===== config.mk =====
export PLATFORM = ihp-sg13g2
export DESIGN_NAME = seg7_reader
export DESIGN_NICKNAME = d
export VERILOG_FILES = /design/src/rtl/seg7_pkg.sv /design/src/rtl/seg7_glyph_match.sv /design/src/rtl/seg7_reader.sv
export SDC_FILE = /design/constraint.sdc
export NUM_CORES = 1
export LEC_CHECK = 0
export ABC_AREA = 1
export BUFFER_PORTS_ARGS = -buffer_cell sg13g2_buf_1
export CORE_MARGIN = 17
export CORE_UTILIZATION = 40
export CTS_CLUSTER_DIAMETER = 30
export DETAILED_ROUTE_END_ITERATION = 7
export SYNTH_ARGS = -nofsm -noshare
export SYNTH_HDL_FRONTEND = slang
export SYNTH_SLANG_ARGS = --single-unit

===== constraint.sdc =====
create_clock -name clk -period 2 [get_ports clk]
set_input_delay 0.2 -clock clk [delete_from_list [all_inputs] [get_ports clk]]
set_output_delay 0.2 -clock clk [all_outputs]
set_load 0.02 [all_outputs]

===== src/rtl/seg7_pkg.sv =====
// rtl/seg7_pkg.sv - shared glyph constants, segment indices and FSM state type for seg7_reader
package seg7_pkg;

    // Segment bit positions on the 7-bit bus (bit0 = top, clockwise, bit6 = middle)
    localparam int SEG_TOP       = 0;
    localparam int SEG_UPR_RIGHT = 1;
    localparam int SEG_LWR_RIGHT = 2;
    localparam int SEG_BOTTOM    = 3;
    localparam int SEG_LWR_LEFT  = 4;
    localparam int SEG_UPR_LEFT  = 5;
    localparam int SEG_MIDDLE    = 6;

    localparam logic [6:0] GLYPH_0     = 7'b0111111;
    localparam logic [6:0] GLYPH_1     = 7'b0000110;
    localparam logic [6:0] GLYPH_2     = 7'b1011011;
    localparam logic [6:0] GLYPH_3     = 7'b1001111;
    localparam logic [6:0] GLYPH_4     = 7'b1100110;
    localparam logic [6:0] GLYPH_5     = 7'b1101101;
    localparam logic [6:0] GLYPH_6     = 7'b1111100;
    localparam logic [6:0] GLYPH_7     = 7'b0000111;
    localparam logic [6:0] GLYPH_8     = 7'b1111111;
    localparam logic [6:0] GLYPH_9     = 7'b1100111;
    localparam logic [6:0] GLYPH_BLANK = 7'b0000000;

    // Alternate renderings some display drivers use for 6, 7 and 9
    localparam logic [6:0] GLYPH_6_ALT = 7'b1111101;
    localparam logic [6:0] GLYPH_7_ALT = 7'b0100111;
    localparam logic [6:0] GLYPH_9_ALT = 7'b1101111;

    localparam logic [3:0] DIGIT_INVALID = 4'hF;

    typedef enum logic {
        ST_WAIT = 1'b0,
        ST_EMIT = 1'b1
    } state_e;

    typedef struct packed {
        logic [3:0] digit;
        logic       blank;
        logic       glyph_err;
    } glyph_t;

    function automatic glyph_t make_glyph(input logic [3:0] digit);
        glyph_t g;
        g.digit     = digit;
        g.blank     = 1'b0;
        g.glyph_err = 1'b0;
        return g;
    endfunction

endpackage


===== src/rtl/seg7_glyph_match.sv =====
// rtl/seg7_glyph_match.sv - combinational segment pattern to digit decoder; SEG7_ALT_GLYPH_EN adds alternate 6/7/9 glyphs
module seg7_glyph_match
    import seg7_pkg::*;
(
    input  logic [6:0] pattern_i,
    output glyph_t     glyph_o
);

    always_comb begin
        glyph_o.digit     = DIGIT_INVALID;
        glyph_o.blank     = 1'b0;
        glyph_o.glyph_err = 1'b1;
        case (pattern_i)
            GLYPH_0:     glyph_o = make_glyph(4'd0);
            GLYPH_1:     glyph_o = make_glyph(4'd1);
            GLYPH_2:     glyph_o = make_glyph(4'd2);
            GLYPH_3:     glyph_o = make_glyph(4'd3);
            GLYPH_4:     glyph_o = make_glyph(4'd4);
            GLYPH_5:     glyph_o = make_glyph(4'd5);
            GLYPH_6:     glyph_o = make_glyph(4'd6);
            GLYPH_7:     glyph_o = make_glyph(4'd7);
            GLYPH_8:     glyph_o = make_glyph(4'd8);
            GLYPH_9:     glyph_o = make_glyph(4'd9);
`ifdef SEG7_ALT_GLYPH_EN
            GLYPH_6_ALT: glyph_o = make_glyph(4'd6);
            GLYPH_7_ALT: glyph_o = make_glyph(4'd7);
            GLYPH_9_ALT: glyph_o = make_glyph(4'd9);
`endif
            GLYPH_BLANK: begin
                glyph_o.digit     = DIGIT_INVALID;
                glyph_o.blank     = 1'b1;
                glyph_o.glyph_err = 1'b0;
            end
            default: begin
                glyph_o.digit     = DIGIT_INVALID;
                glyph_o.blank     = 1'b0;
                glyph_o.glyph_err = 1'b1;
            end
        endcase
    end

endmodule


===== src/rtl/seg7_reader.sv =====
// rtl/seg7_reader.sv - glitch-filtering 7-segment bus reader emitting one ready/valid record per newly settled glyph (option SEG7_ALT_GLYPH_EN)
module seg7_reader
    import seg7_pkg::*;
#(
    parameter int STABLE_CYCLES = 4,
    parameter int CNT_W         = 8
) (
    input  logic       clk,
    input  logic       reset,
    input  logic [6:0] segments,
    input  logic       out_ready,
    output logic       out_valid,
    output logic [3:0] digit,
    output logic       blank,
    output logic       glyph_err,
    output logic       overrun
);

    localparam logic [CNT_W-1:0] CNT_MAX = CNT_W'(STABLE_CYCLES);

    logic [6:0]       seg_q;
    logic [CNT_W-1:0] cnt_q, cnt_d;
    logic [6:0]       last_pat_q;
    logic             have_last_q;
    state_e           state_q;
    logic             out_valid_q;
    logic [3:0]       digit_q;
    logic             blank_q;
    logic             glyph_err_q;
    logic             overrun_q;
    logic             settled;
    logic             is_new;
    glyph_t           glyph;

    // Run length of identical samples, saturating once the pattern has settled
    always_comb begin
        cnt_d = cnt_q;
        if (segments != seg_q) begin
            cnt_d = '0;
        end else if (cnt_q != CNT_MAX) begin
            cnt_d = cnt_q + 1'b1;
        end
    end

    always_ff @(posedge clk) begin
        if (reset) begin
            seg_q <= '0;
            cnt_q <= '0;
        end else begin
            seg_q <= segments;
            cnt_q <= cnt_d;
        end
    end

    assign settled = (cnt_q == CNT_MAX);
    assign is_new  = !have_last_q || (seg_q != last_pat_q);

    seg7_glyph_match u_match (
        .pattern_i (seg_q),
        .glyph_o   (glyph)
    );

    always_ff @(posedge clk) begin
        if (reset) begin
            state_q     <= ST_WAIT;
            last_pat_q  <= '0;
            have_last_q <= 1'b0;
            out_valid_q <= 1'b0;
            digit_q     <= '0;
            blank_q     <= 1'b0;
            glyph_err_q <= 1'b0;
            overrun_q   <= 1'b0;
        end else begin
            case (state_q)
                ST_WAIT: begin
                    if (settled && is_new) begin
                        digit_q     <= glyph.digit;
                        blank_q     <= glyph.blank;
                        glyph_err_q <= glyph.glyph_err;
                        last_pat_q  <= seg_q;
                        have_last_q <= 1'b1;
                        out_valid_q <= 1'b1;
                        state_q     <= ST_EMIT;
                    end
                end
                ST_EMIT: begin
                    // A fresh pattern is only flagged here; it is picked up after the handshake
                    if (settled && (seg_q != last_pat_q)) begin
                        overrun_q <= 1'b1;
                    end
                    if (out_valid_q && out_ready) begin
                        out_valid_q <= 1'b0;
                        state_q     <= ST_WAIT;
                    end
                end
                default: state_q <= ST_WAIT;
            endcase
        end
    end

    assign out_valid = out_valid_q;
    assign digit     = digit_q;
    assign blank     = blank_q;
    assign glyph_err = glyph_err_q;
    assign overrun   = overrun_q;

endmodule


Word level (Yosys, flattened, before mapping)
Cells that the tools add are included.
{"block": "word_totals", "register_bits": 32, "input_bits": 10, "word_cells": 45}
{"block": "classes", "reduce_logical": 10, "addsub": 1, "bitwise": 1, "eq_ne": 16, "muxes": 7}
{"op": "$pmux W6 S11", "n": 1}
{"op": "$eq A7 B7 Y1 const B", "n": 7}
{"op": "$eq A7 B3 Y1 const B", "n": 2}
{"op": "$ne A7 B7 Y1", "n": 2}
{"op": "$add A8 B1 Y8 const B", "n": 1}
{"op": "$eq A8 B3 Y1 const B", "n": 1}
{"op": "$ne A8 B3 Y1 const B", "n": 1}
{"op": "$eq A7 B6 Y1 const B", "n": 1}
{"op": "$logic_not A7 Y1", "n": 1}
{"op": "$reduce_and A2 Y1", "n": 3}
{"op": "$mux W1", "n": 4}
{"op": "$pmux W1 S2", "n": 2}
{"op": "$logic_and A1 B1 Y1", "n": 3}
{"op": "$ne A2 B1 Y1 const B", "n": 1}
{"op": "$ne A2 B2 Y1 const B", "n": 1}
{"op": "$reduce_or A2 Y1", "n": 1}
{"op": "$logic_not A1 Y1", "n": 1}
{"op": "$logic_or A1 B1 Y1", "n": 1}
{"op": "$not A1 Y1", "n": 1}

Longest topological paths before layout
Gate-level depths: netlist of run 1.
{"block": "depth", "word_depth": 5, "mapped_depth": 11, "mapped_depth_nobuf": 11}

Hierarchy
A second synthesis of run 1 with hierarchy kept.
{"block": "unflattened", "hier_cells": 242, "hier_area_um2": 3391.1}
{"mod": "seg7_reader", "cells_per_inst": 187, "seq_area_each_um2": 1567.6, "area_each_um2": 2942.9, "instances": 1}
{"mod": "seg7_glyph_match", "cells_per_inst": 55, "seq_area_each_um2": 0.0, "area_each_um2": 448.2, "instances": 1}

Worst setup path after synthesis of run 1
No wires, ideal clock.
{"block": "synth_path", "path_type": "register -> register", "from": "reg seg_q[1]", "to": "reg last_pat_q[1]", "path_stages_with_launch": 9, "n_path_buf": 1, "t_required_ps": 1873, "setup_time_ps": 127, "arrival_time_ps": 888, "path_slack_ps": 985, "cell_sequence": "dfrbpq_1 -> xnor2_1 -> nand2_1 -> nor2b_2 -> nand3_1 -> nand2_2 -> buf_8 -> nor2_2 -> nor3_2"}
{"block": "synth_between", "elab_chain_len": 4}
{"item": "start: declaration", "line": "seg7_reader.sv:21", "text": "logic [6:0] seg_q;"}
{"item": "start signal: assignment", "line": "seg7_reader.sv:50", "text": "seg_q <= segments;"}
{"item": "$ne A7 B7 Y1", "line": "seg7_reader.sv:56", "text": "assign is_new = !have_last_q || (seg_q != last_pat_q);"}
{"item": "$logic_or A1 B1 Y1", "line": "seg7_reader.sv:56"}
{"item": "$logic_and A1 B1 Y1", "line": "seg7_reader.sv:76", "text": "if (settled && is_new) begin"}
{"item": "$reduce_and A2 Y1 (no source line)"}
{"item": "end signal: assignment", "line": "seg7_reader.sv:80", "text": "last_pat_q <= seg_q;"}
{"item": "end: declaration", "line": "seg7_reader.sv:23", "text": "logic [6:0] last_pat_q;"}
Several ways; a longest one is shown, not always the timed one.
A chain may end at the register's enable or synchronous reset.

Worst setup path after layout of run 1
{"block": "layout_path", "from": "reg seg_q[6]", "to": "reg last_pat_q[4]"}
{"block": "layout_between", "elab_chain_len": 4}
{"item": "$ne A7 B7 Y1", "line": "seg7_reader.sv:56"}
{"item": "$logic_or A1 B1 Y1", "line": "seg7_reader.sv:56"}
{"item": "$logic_and A1 B1 Y1", "line": "seg7_reader.sv:76"}
{"item": "$reduce_and A2 Y1 (no source line)"}
No other way between the ends.

==> flow_summary_export.csv, run 1 <==
group,metric,value,unit
timing,drv_fanout,0,
synthesis,syn-cell-area,3382,µm²
critical_path,cp_common_cell,"buf_1",
clock_tree,cts_num_sinks,32,
clock_tree,cts_tree,"done",
floorplan,design.core.area,7929,µm²
critical_path,critPathKind,"register to register",
synthesis,ys_ff_latch,32,
min_path,worstHoldStart,"segments[2]",
timing,setup_viol,0,
synthesis,synth_top_area_cell,"dfrbpq_1",
clock_tree,path_clk_slew,0.04,ns
critical_path,endpoint_kind,"register",
grt,grt_pass1_wl,9108,µm
placement,dpl-instance-area,3674,µm²
clock_tree,cts_hold_buf,0,
cells_and_area,final_nets,311,
clock_tree,root_buffer,"buf_4",
cells_and_area,antenna-diode-count,0,
timing,clock_skew,0.005155,ns
critical_path,worstPathCellList,"buf_1, xnor2_1, nand2_1, nor2_2, nand3_1, nand2_2, buf_1, nor2_1, nor3_1",
min_path,holdPathEnd,"seg_q[2]$_SDFF_PP0_",
placement,dpl.hpwl,4287,µm
route,vias,1475,
clock_tree,cts_inserted_buffers,9,
grt,grt_max_degree,9,
route,viasPerCell,4.933,
critical_path,arrival,1.45,ns
timing,final.min_clock_period,1.357,ns
floorplan,nWellTaps,0,
power_and_ir_drop,powerDensity,330.4,nW/µm²
synthesis,syn_area_per_cell,14.03,µm²
clock_tree,cts_setup_buffers,0,
placement,gp_congestion,0.4717,
timing,finalCritPeriodShare,0.6787,
critical_path,crit_family,"simple AND/OR/NAND/NOR gates",
timing,finalHoldViolCount,0,
critical_path,ff2ff_path_depth,9,
synthesis,synth_cells,241,
floorplan,die_area,15860,µm²
synthesis,synth_top_area_share,0.4635,
critical_path,cp-start-kind,"register",
cells_and_area,areaGrowthSynthToFinish,12.50,%
critical_path,r2r-end,"last_pat_q[4]$_SDFFE_PP0P_",
floorplan,die_w,126.0,µm
power_and_ir_drop,vdd_drop_max,4229,µV
floorplan,die-height,126.0,µm
route,initialDrtViolationCount,47,
status,status,"completed",
power_and_ir_drop,p_leak,265.4,nW
cells_and_area,drive_gt1_frac,0.09365,
timing,rsz0062_at_grt,"no",
cells_and_area,design_area,3805,µm²
synthesis,ys_seq_area_frac,0.4635,
critical_path,cp_max_fo,7,
grt,antenna_found_initial,0,
floorplan,start_util,0.4265,
timing,slew_headroom,0.8940,
synthesis,yosys-top-cells-area,"dfrbpq_1 (46%), nor2_1 (10%), nand2_1 (8.4%)",
grt,grt_pass1_vias,1572,
floorplan,row_count,23,
grt,grt_usage,0.05338,
synthesis,yosysUniqueCellTypes,28,
synthesis,yosysMostFrequentCell,"nor2_1",
critical_path,slowest_delay,0.20,ns
timing,report.final.slew_viol_count,0,
clock_tree,cts_resized,0,
critical_path,critical_path_buf_inv_count,2,
timing,max_freq,736.7,MHz
placement,port_buffers,17,
floorplan,io_pins,18,
critical_path,required,2.10,ns
timing,fin_setup_tns,0,ns
route,dr.pass1.iters,4,
critical_path,cpMaxStageDelayCell,"buf_1",
synthesis,synth_top_cells_by_count,"nor2_1 (47), nand2_1 (39), dfrbpq_1 (32), inv_1 (28), nor3_1 (17)",
synthesis,yosys_most_used_dff,"dfrbpq_1",
timing,worstMarginPinSlew,0.2659,ns
synthesis,synth_warnings,1,
route,drt_wl_total,5407,µm
min_path,worstHoldPathCells,2,
min_path,hold_class,"input port to register",
route,routedWlPerCell,18.08,µm
grt,overflow,0,
flow_run,drv_cap,0,
critical_path,r2r_slack,0.64,ns
route,antenna_left,0,
clock_tree,clock_latency,0.23,ns
route,drc,0,
critical_path,rr_startpoint,"seg_q[6]$_SDFF_PP0_",
clock_tree,htreeDepth,3,
clock_tree,clockBufferDepth,2,
## registers in the layout, indices dropped and copies added (netlist names)
name	count
have_last_q	1
digit	4
glyph_err	1
blank	1
overrun	1
out_valid	1
state_q	1
seg_q	7
last_pat_q	7
cnt_q	8
## stage by stage
| stage | setup slack [ns] | total power [W] | instances | utilization | hold slack [ns] |
|---|---|---|---|---|---|
| 6_report | 0.6426 | 0.001257 | 299 | 0.4799 | 0.1353 |
| 3_3_place_gp | 0.7180 | 0.0009479 | 290 | 0.4634 | 0.3002 |
| 3_5_place_dp | 0.6592 | 0.0009488 | 290 | 0.4634 | 0.2792 |
| 4_1_cts | 0.6514 | 0.001266 | 299 | 0.4799 | 0.1280 |
| 2_1_floorplan | 0.9850 | 0.0009347 | 272 | - | 0.2572 |
| 5_1_grt | 0.5120 | 0.001308 | 299 | 0.4799 | 0.1165 |
## cell usage in the layout, fill, tap and decap left out, drive strengths merged
| master | count |
|---|---|
| tiehi | 32 |
| nand3 | 10 |
| nand2 | 40 |
| buf | 33 |
| nor3 | 23 |
| xnor2 | 7 |
| and3 | 1 |
| nor4 | 1 |
| dfrbpq | 32 |
| inv | 30 |
| nand2b | 9 |
| o21ai | 3 |
| nor2 | 55 |
| a21oi | 6 |
| nor2b | 11 |
| nand4 | 1 |
| nand3b | 1 |
| a21o | 1 |
| xor2 | 1 |
| a22oi | 2 |
## worst reg2reg max path: cells and delay by family, from the launching register on
kind	cells	stage delay, ns
and+or+nand+nor	6	0.54
buffers and inverters	2	0.36
DFF	1	0.19
xor gates and xnor gates	1	0.13
## power by group
| group | internal [W] | switching (W) | total [W] |
|---|---|---|---|
| Sequential | 0.000871 | 0.00000784 | 0.000879 |
| Combinational | 0.0000215 | 0.0000386 | 0.0000601 |
| Clock | 0.000164 | 0.000153 | 0.000318 |
## how the worst max path moves through the flow
stage / startpoint / endpoint / slack (ns) / cells past startpoint
after floorplan: seg_q[1]$_SDFF_PP0_ / last_pat_q[1]$_SDFFE_PP0P_ / 0.99 / 8
after global placement: seg_q[6]$_SDFF_PP0_ / last_pat_q[4]$_SDFFE_PP0P_ / 0.72 / 9
after detailed placement: seg_q[6]$_SDFF_PP0_ / last_pat_q[5]$_SDFFE_PP0P_ / 0.66 / 9
after CTS: seg_q[6]$_SDFF_PP0_ / last_pat_q[5]$_SDFFE_PP0P_ / 0.65 / 9
after global routing: seg_q[5]$_SDFF_PP0_ / last_pat_q[4]$_SDFFE_PP0P_ / 0.51 / 9
final: seg_q[6]$_SDFF_PP0_ / last_pat_q[4]$_SDFFE_PP0P_ / 0.64 / 9
## kinds of logic after synthesis
| group | share of synthesized area |
|---|---|
| AND/OR/NAND/NOR | 0.3847 |
| buffers and inverters | 0.08101 |
| flip-flops | 0.4635 |
| AO/OA/AOI/OAI | 0.03431 |
| XOR/XNOR | 0.03434 |
| other | 0.002146 |
## per-layer routing
metal | GRT usage | wire length, µm
Metal4 | 0.001796 | 79
Metal5 | 0 | 0
Metal3 | 0.08160 | 2255
Metal2 | 0.1371 | 3072
## final cells by class
| cell class | instances | area (µm²) |
|---|---|---|
| multi-input combinational | 172 | 1533 |
| sequential | 32 | 1568 |
| fill | 508 | 4124 |
| tie | 32 | 232.2 |
| timing repair buffer | 24 | 174.2 |
| inverter | 30 | 166.9 |
| clock buffer | 9 | 130.6 |
Power figures use the tool's default switching activity.
==> run 2: changes to the inputs <==
- ABC_AREA: 1 -> 0
- clock period: 2 -> 1.1 ns (I/O delays scaled with it)
==> run 2 against run 1 <==
  * The run now ends with setup timing unresolved
  * Utilization is 6.1 points higher
  * Combinational power grew to 2.6 times the previous value
  * Final cell count is 1.7% lower
  * Sequential power is 81% higher
  * Die area is 4.3% lower
  * Flip-flop and latch count stayed put
  * Hold slack worse by 0.083 ns
  * Fmax is 11% higher
  * Clock skew is 0.0016 ns lower
  * Synthesized cell count is 22% lower
  * Synthesized area is 5.8% lower
==> flow_summary_export.csv, run 2 <==
group,metric,value,unit
clock_tree,cts_tree,"done",
floorplan,io_pins,18,
power_and_ir_drop,vdd_drop_max,4822,µV
cells_and_area,final_cells,294,
critical_path,slowest_delay,0.21,ns
timing,report.final.slew_viol_count,0,
synthesis,synth_top_area_share,0.4923,
clock_tree,cts_inserted_buffers,9,
critical_path,cp_common_cell,"or4_1",
floorplan,start_util,0.4125,
timing,finalCritPeriodShare,1.109,
critical_path,cpMaxStageDelayCell,"or4_1",
floorplan,die_area,15180,µm²
cells_and_area,areaGrowthSynthToFinish,31.11,%
synthesis,ys_ff_latch,32,
synthesis,yosysUniqueCellTypes,27,
cells_and_area,mostFrequentLayoutCells,"buf_1 (65), tiehi (32), dfrbpq_1 (30)",
floorplan,die-height,123.2,µm
cells_and_area,reg_top3,"cnt_q: 8 flops, last_pat_q: 7 flops, seg_q: 7 flops",
synthesis,syn_area_per_cell,16.94,µm²
route,initialDrtViolationCount,72,
timing,slew_headroom,0.9355,
grt,grt_pass1_vias,1473,
grt,overflow,0,
power_and_ir_drop,p_leak,236.4,nW
route,routedWlPerCell,18.46,µm
placement,gp_congestion,0.4661,
timing,rsz0062_at_grt,"yes",
clock_tree,root_buffer,"buf_4",
clock_tree,cts_num_sinks,32,
timing,worstMarginPinSlew,0.1617,ns
timing,drv_fanout,0,
placement,place_inst,273,
critical_path,cp-start-kind,"register",
timing,max_freq,819.8,MHz
route,wl_metal2,3045,µm
floorplan,design.core.area,7720,µm²
timing,setup_viol,13,
synthesis,ys_seq_area_frac,0.4923,
status,violations,"setup timing",
status,status,"finished with violations",
critical_path,cp_max_fo,8,
route,antenna_left,0,
placement,dp_slack,-0.1196,ns
grt,grt_pass1_wl,8352,µm
route,wl_metal3,2222,µm
placement,dpl.hpwl,4043,µm
synthesis,yosys-top-cells-area,"dfrbpq_1 (49%), xor2_1 (8.7%), nor2b_1 (4.3%)",
route,vias,1471,
floorplan,nWellTaps,0,
cells_and_area,largest_reg_flops,8,
critical_path,critical_path_buf_inv_count,2,
synthesis,syn-cell-area,3184,µm²
critical_path,endpoint_kind,"register",
synthesis,yosysMostFrequentCell,"dfrbpq_1",
synthesis,synth_top_area_cell,"dfrbpq_1",
grt,grt_max_degree,9,
clock_tree,cts_hold_buf,0,
synthesis,synth_top_cells_by_count,"dfrbpq_1 (32), xor2_1 (19), nor2b_1 (15), nor2_1 (13), buf_1 (11)",
grt,grt_usage,0.05000,
cells_and_area,final_nets,306,
synthesis,yosys_most_used_dff,"dfrbpq_1",
route,drc,0,
placement,port_buffers,17,
clock_tree,clock_latency,0.22,ns
critical_path,required,1.19,ns
timing,fin_setup_tns,-1.068,ns
min_path,hold_class,"input port to register",
floorplan,die_w,123.2,µm
timing,whs,0.05189,ns
critical_path,critPathKind,"register to register",
route,dr.pass1.iters,4,
route,drt_wl_total,5426,µm
route,viasPerCell,5.003,
cells_and_area,final_common_cell,"buf_1",
timing,final.min_clock_period,1.220,ns
timing,finalHoldViolCount,0,
route,routed-wl-metal4,158,µm
critical_path,arrival,1.31,ns
route,highest_layer,"Metal4",
critical_path,worstPathCellList,"or4_1, or4_1, a21o_1, buf_8, buf_16, nand3b_1, a21oi_1",
timing,setup_ws,-0.1199,ns
cells_and_area,antenna-diode-count,0,
synthesis,synth_cells,188,
flow_run,drv_cap,0,
cells_and_area,top_register,"cnt_q",
grt,antenna_found_initial,0,
critical_path,crit_family,"simple AND/OR/NAND/NOR gates",
clock_tree,path_clk_slew,0.04,ns
power_and_ir_drop,powerDensity,553.5,nW/µm²
clock_tree,htreeDepth,3,
clock_tree,clockBufferDepth,2,
cells_and_area,drive_gt1_frac,0.1259,
synthesis,synth_warnings,1,
timing,clock_skew,0.003551,ns
floorplan,row_count,23,
==> run 2: changes by cell type in the layout (fill, tap and decap cells not counted), sizes merged, moves of 6 or more <==
cell / change
mux2: +6
nand2: -31
nor2: -42
nand2b: -6
buf: +56
xor2: +18
inv: -21
or2: +7
nor3: -17
==> run 2: cells by family after synthesis <==
kind of cell	Yosys count	share of synthesized area
other	1	0.002279
XOR/XNOR	25	0.1140
flip-flops	32	0.4923
AND/OR/NAND/NOR	78	0.2251
AO/OA/AOI/OAI	23	0.07520
buffers and inverters	23	0.05698
multiplexers	6	0.03419
==> run 2: path summary, 6_finish.rpt <==
check	startpoint	end	slack, ns	cells past startpoint
worst min register to register	overrun$_SDFFE_PP0P_	overrun$_SDFFE_PP0P_	0.29	2
worst max register to register	cnt_q[3]$_SDFFE_PP0P_	glyph_err$_SDFFE_PP0P_	-0.12	7
worst max-delay path	cnt_q[3]$_SDFFE_PP0P_	glyph_err$_SDFFE_PP0P_	-0.12	7
worst min-delay path	segments[6]	seg_q[6]$_SDFF_PP0_	0.05	2
==> run 2: metrics by stage <==
step                utilization  total power [W]  area [µm²]
floorplan                     -         0.001701        3409
global placement         0.4957         0.001745        3827
detailed placement       0.4957         0.001747        3827
CTS                      0.5241         0.002319        4046
global route             0.5408         0.002395        4175
finish                   0.5408         0.002311        4175
==> run 2: cell type report <==
type / instances / area, µm²
tie: 32 / 232.2
sequential: 32 / 1571
fill: 458 / 3545
clock buffer: 9 / 130.6
timing repair buffer: 80 / 693.1
inverter: 9 / 48.99
multi-input combinational: 132 / 1499
==> run 2: routing by layer <==
metal | GRT usage | vias to the layer above
Metal5 | 0 | -
Metal4 | 0 | 0
Metal3 | 0.07576 | 36
Metal2 | 0.1316 | 595
Metal1 | - | 840
==> run 2: what timing repair did <==
action / 4_1_cts / 5_1_grt
cloned: 0 / 0
gates resized for setup: 8 / 17
setup buffers: 5 / 7
setup endpoints to repair: 19 / 21
pin swaps: 0 / 8
hold endpoints to repair: 0 / 0
==> run 2: power breakdown <==
group | switching [W] | internal (W) | total, W
combinational | 0.0000872 | 0.0000688 | 0.000156
clock | 0.000265 | 0.000298 | 0.000563
sequential | 0.00000611 | 0.00159 | 0.00159
total | 0.000358 | 0.00195 | 0.00231
==> run 3: changes to the inputs <==
- PLACE_DENSITY_LB_ADDON: unset -> 0.25
==> run 3 against run 2 <==
  * The run still ends with setup timing unresolved
  * Utilization shrank 0.92 points
  * Combinational power grew 6%
  * Global-route usage shrank 0.073 points
  * Sequential power is essentially flat
  * Non-clock buffer count shrank 11
  * Worst setup slack gained 0.035 ns
  * Critical path depth is the same
  * Fmax grew 2.9%
  * Hold slack is essentially flat
==> flow_summary_export.csv, run 3 (same netlist as run 2, synthesis figures left out) <==
group,metric,value,unit
floorplan,io_pins,18,
floorplan,die_area,15180,µm²
route,dr.pass1.iters,4,
timing,setup_ws,-0.08499,ns
timing,report.final.slew_viol_count,0,
clock_tree,root_buffer,"buf_4",
route,wl_metal3,2312,µm
grt,grt_pass1_wl,8352,µm
clock_tree,path_clk_slew,0.04,ns
placement,port_buffers,17,
clock_tree,cts_num_sinks,32,
cells_and_area,areaGrowthSynthToFinish,28.89,%
route,vias,1416,
critical_path,cp_max_fo,8,
floorplan,row_count,23,
timing,clock_skew,0.007633,ns
timing,final.min_clock_period,1.185,ns
power_and_ir_drop,p_leak,236.3,nW
floorplan,nWellTaps,0,
timing,drv_fanout,0,
floorplan,die_w,123.2,µm
grt,grt_usage,0.04927,
cells_and_area,final_nets,295,
critical_path,critPathKind,"register to register",
power_and_ir_drop,powerDensity,567.0,nW/µm²
route,routedWlPerCell,18.06,µm
critical_path,endpoint_kind,"register",
timing,max_freq,843.9,MHz
route,antenna_left,0,
critical_path,arrival,1.28,ns
grt,antenna_found_initial,0,
critical_path,cp-start-kind,"register",
grt,grt_max_degree,9,
cells_and_area,mostFrequentLayoutCells,"buf_1 (54), tiehi (32), dfrbpq_1 (28)",
placement,dpl.hpwl,3865,µm
clock_tree,cts_tree,"done",
min_path,worstHoldStart,"segments[4]",
route,drt_wl_total,5110,µm
critical_path,required,1.20,ns
cells_and_area,fill_cells,471,
route,drc,0,
timing,setup_viol,13,
timing,fin_setup_tns,-0.7373,ns
cells_and_area,design_area,4104,µm²
timing,rsz0062_at_grt,"yes",
clock_tree,cts_inserted_buffers,9,
min_path,hold_class,"input port to register",
critical_path,startpoint,"cnt_q[3]$_SDFFE_PP0P_",
placement,dpl-instance-area,3790,µm²
timing,finalHoldViolCount,0,
timing,finalCritPeriodShare,1.077,
floorplan,die-height,123.2,µm
floorplan,start_util,0.4125,
timing,slew_headroom,0.9078,
cells_and_area,antenna-diode-count,0,
cells_and_area,largest_reg_flops,8,
timing,worstMarginPinSlew,0.2313,ns
floorplan,design.core.area,7720,µm²
cells_and_area,final_common_cell,"buf_1",
cells_and_area,drive_gt1_frac,0.1449,
status,status,"finished with violations",
power_and_ir_drop,power,0.002327,W
route,wl_metal2,2702,µm
critical_path,rr_startpoint,"cnt_q[3]$_SDFFE_PP0P_",
cells_and_area,reg_top3,"cnt_q: 8 flops, last_pat_q: 7 flops, seg_q: 7 flops",
flow_run,drv_cap,0,
placement,gp_congestion,0.4675,
route,routed-wl-metal4,95,µm
placement,dp_slack,-0.1511,ns
route,viasPerCell,5.004,
grt,grt_pass1_vias,1536,
status,violations,"setup timing",
clock_tree,htreeDepth,3,
route,initialDrtViolationCount,43,
clock_tree,cts_hold_buf,0,
clock_tree,clock_latency,0.22,ns
cells_and_area,top_register,"cnt_q",
clock_tree,clockBufferDepth,2,
power_and_ir_drop,vdd_drop_max,4350,µV
grt,overflow,0,
## run 3: cell types whose count changed in the layout (fill, tap and decap cells not counted), moves of 2 or more
| cell | change |
|---|---|
| a21oi_1 | -3 |
| a21oi_2 | +3 |
| buf_1 | -11 |
| buf_8 | +3 |
| dfrbpq_1 | -2 |
| dfrbpq_2 | +2 |
| nor2_1 | +2 |
| nor2_2 | -2 |
| nor3_1 | +2 |
| nor3_2 | -2 |
## run 3: cell type report
class | instances | area [µm²] | area share
Tie cell | 32 | 232.2 | 0.05659
Multi-Input combinational cell | 132 | 1502 | 0.3660
Sequential cell | 32 | 1575 | 0.3837
Inverter | 9 | 48.99 | 0.01194
Clock buffer | 9 | 130.6 | 0.03183
Timing Repair Buffer | 69 | 615.1 | 0.1499
## run 3: path summary, 6_finish.rpt
kind / slack [ns] / endpoint / cells after the start
worst max-delay path: -0.08 / blank$_SDFFE_PP0P_ / 7
worst min-delay path: 0.05 / seg_q[4]$_SDFF_PP0_ / 2
worst max register to register: -0.08 / blank$_SDFFE_PP0P_ / 7
worst min register to register: 0.30 / overrun$_SDFFE_PP0P_ / 2
## run 3: routing by layer
metal / share of wire / GRT usage / vias up
Metal1: - / - / 812
Metal2: 0.53 / 0.1239 / 588
Metal3: 0.45 / 0.07897 / 16
Metal4: 0.019 / 0 / 0
Metal5: 0 / 0 / -
## run 3: metrics by stage
stage,hold slack (ns),instances,utilization
final,0.05199,283,0.5316
after global routing,0.04373,283,0.5316
after CTS,0.04565,282,0.5206
after detailed placement,0.2873,270,0.4910
after global placement,0.2790,270,0.4910
after floorplan,0.2001,219,-
## run 3: timing repair
action                                  CTS  global route
endpoints found under the setup margin   21            22
resized for setup                        16            14
pin swaps                                 6             8
setup buffers                             4             1
## run 3: power breakdown
group | internal [W] | switching, W
Combinational | 0.0000746 | 0.0000903
Clock | 0.000298 | 0.000269
Sequential | 0.00159 | 0.00000725
## run 3: critical path, stage by stage (launching register included)
cell and delay, ns:
dfrbpq_1 0.18, or4_1 0.21, or4_1 0.17, a21o_2 0.17, buf_8 0.10, buf_8 0.07
or2_1 0.11, a21oi_2 0.06
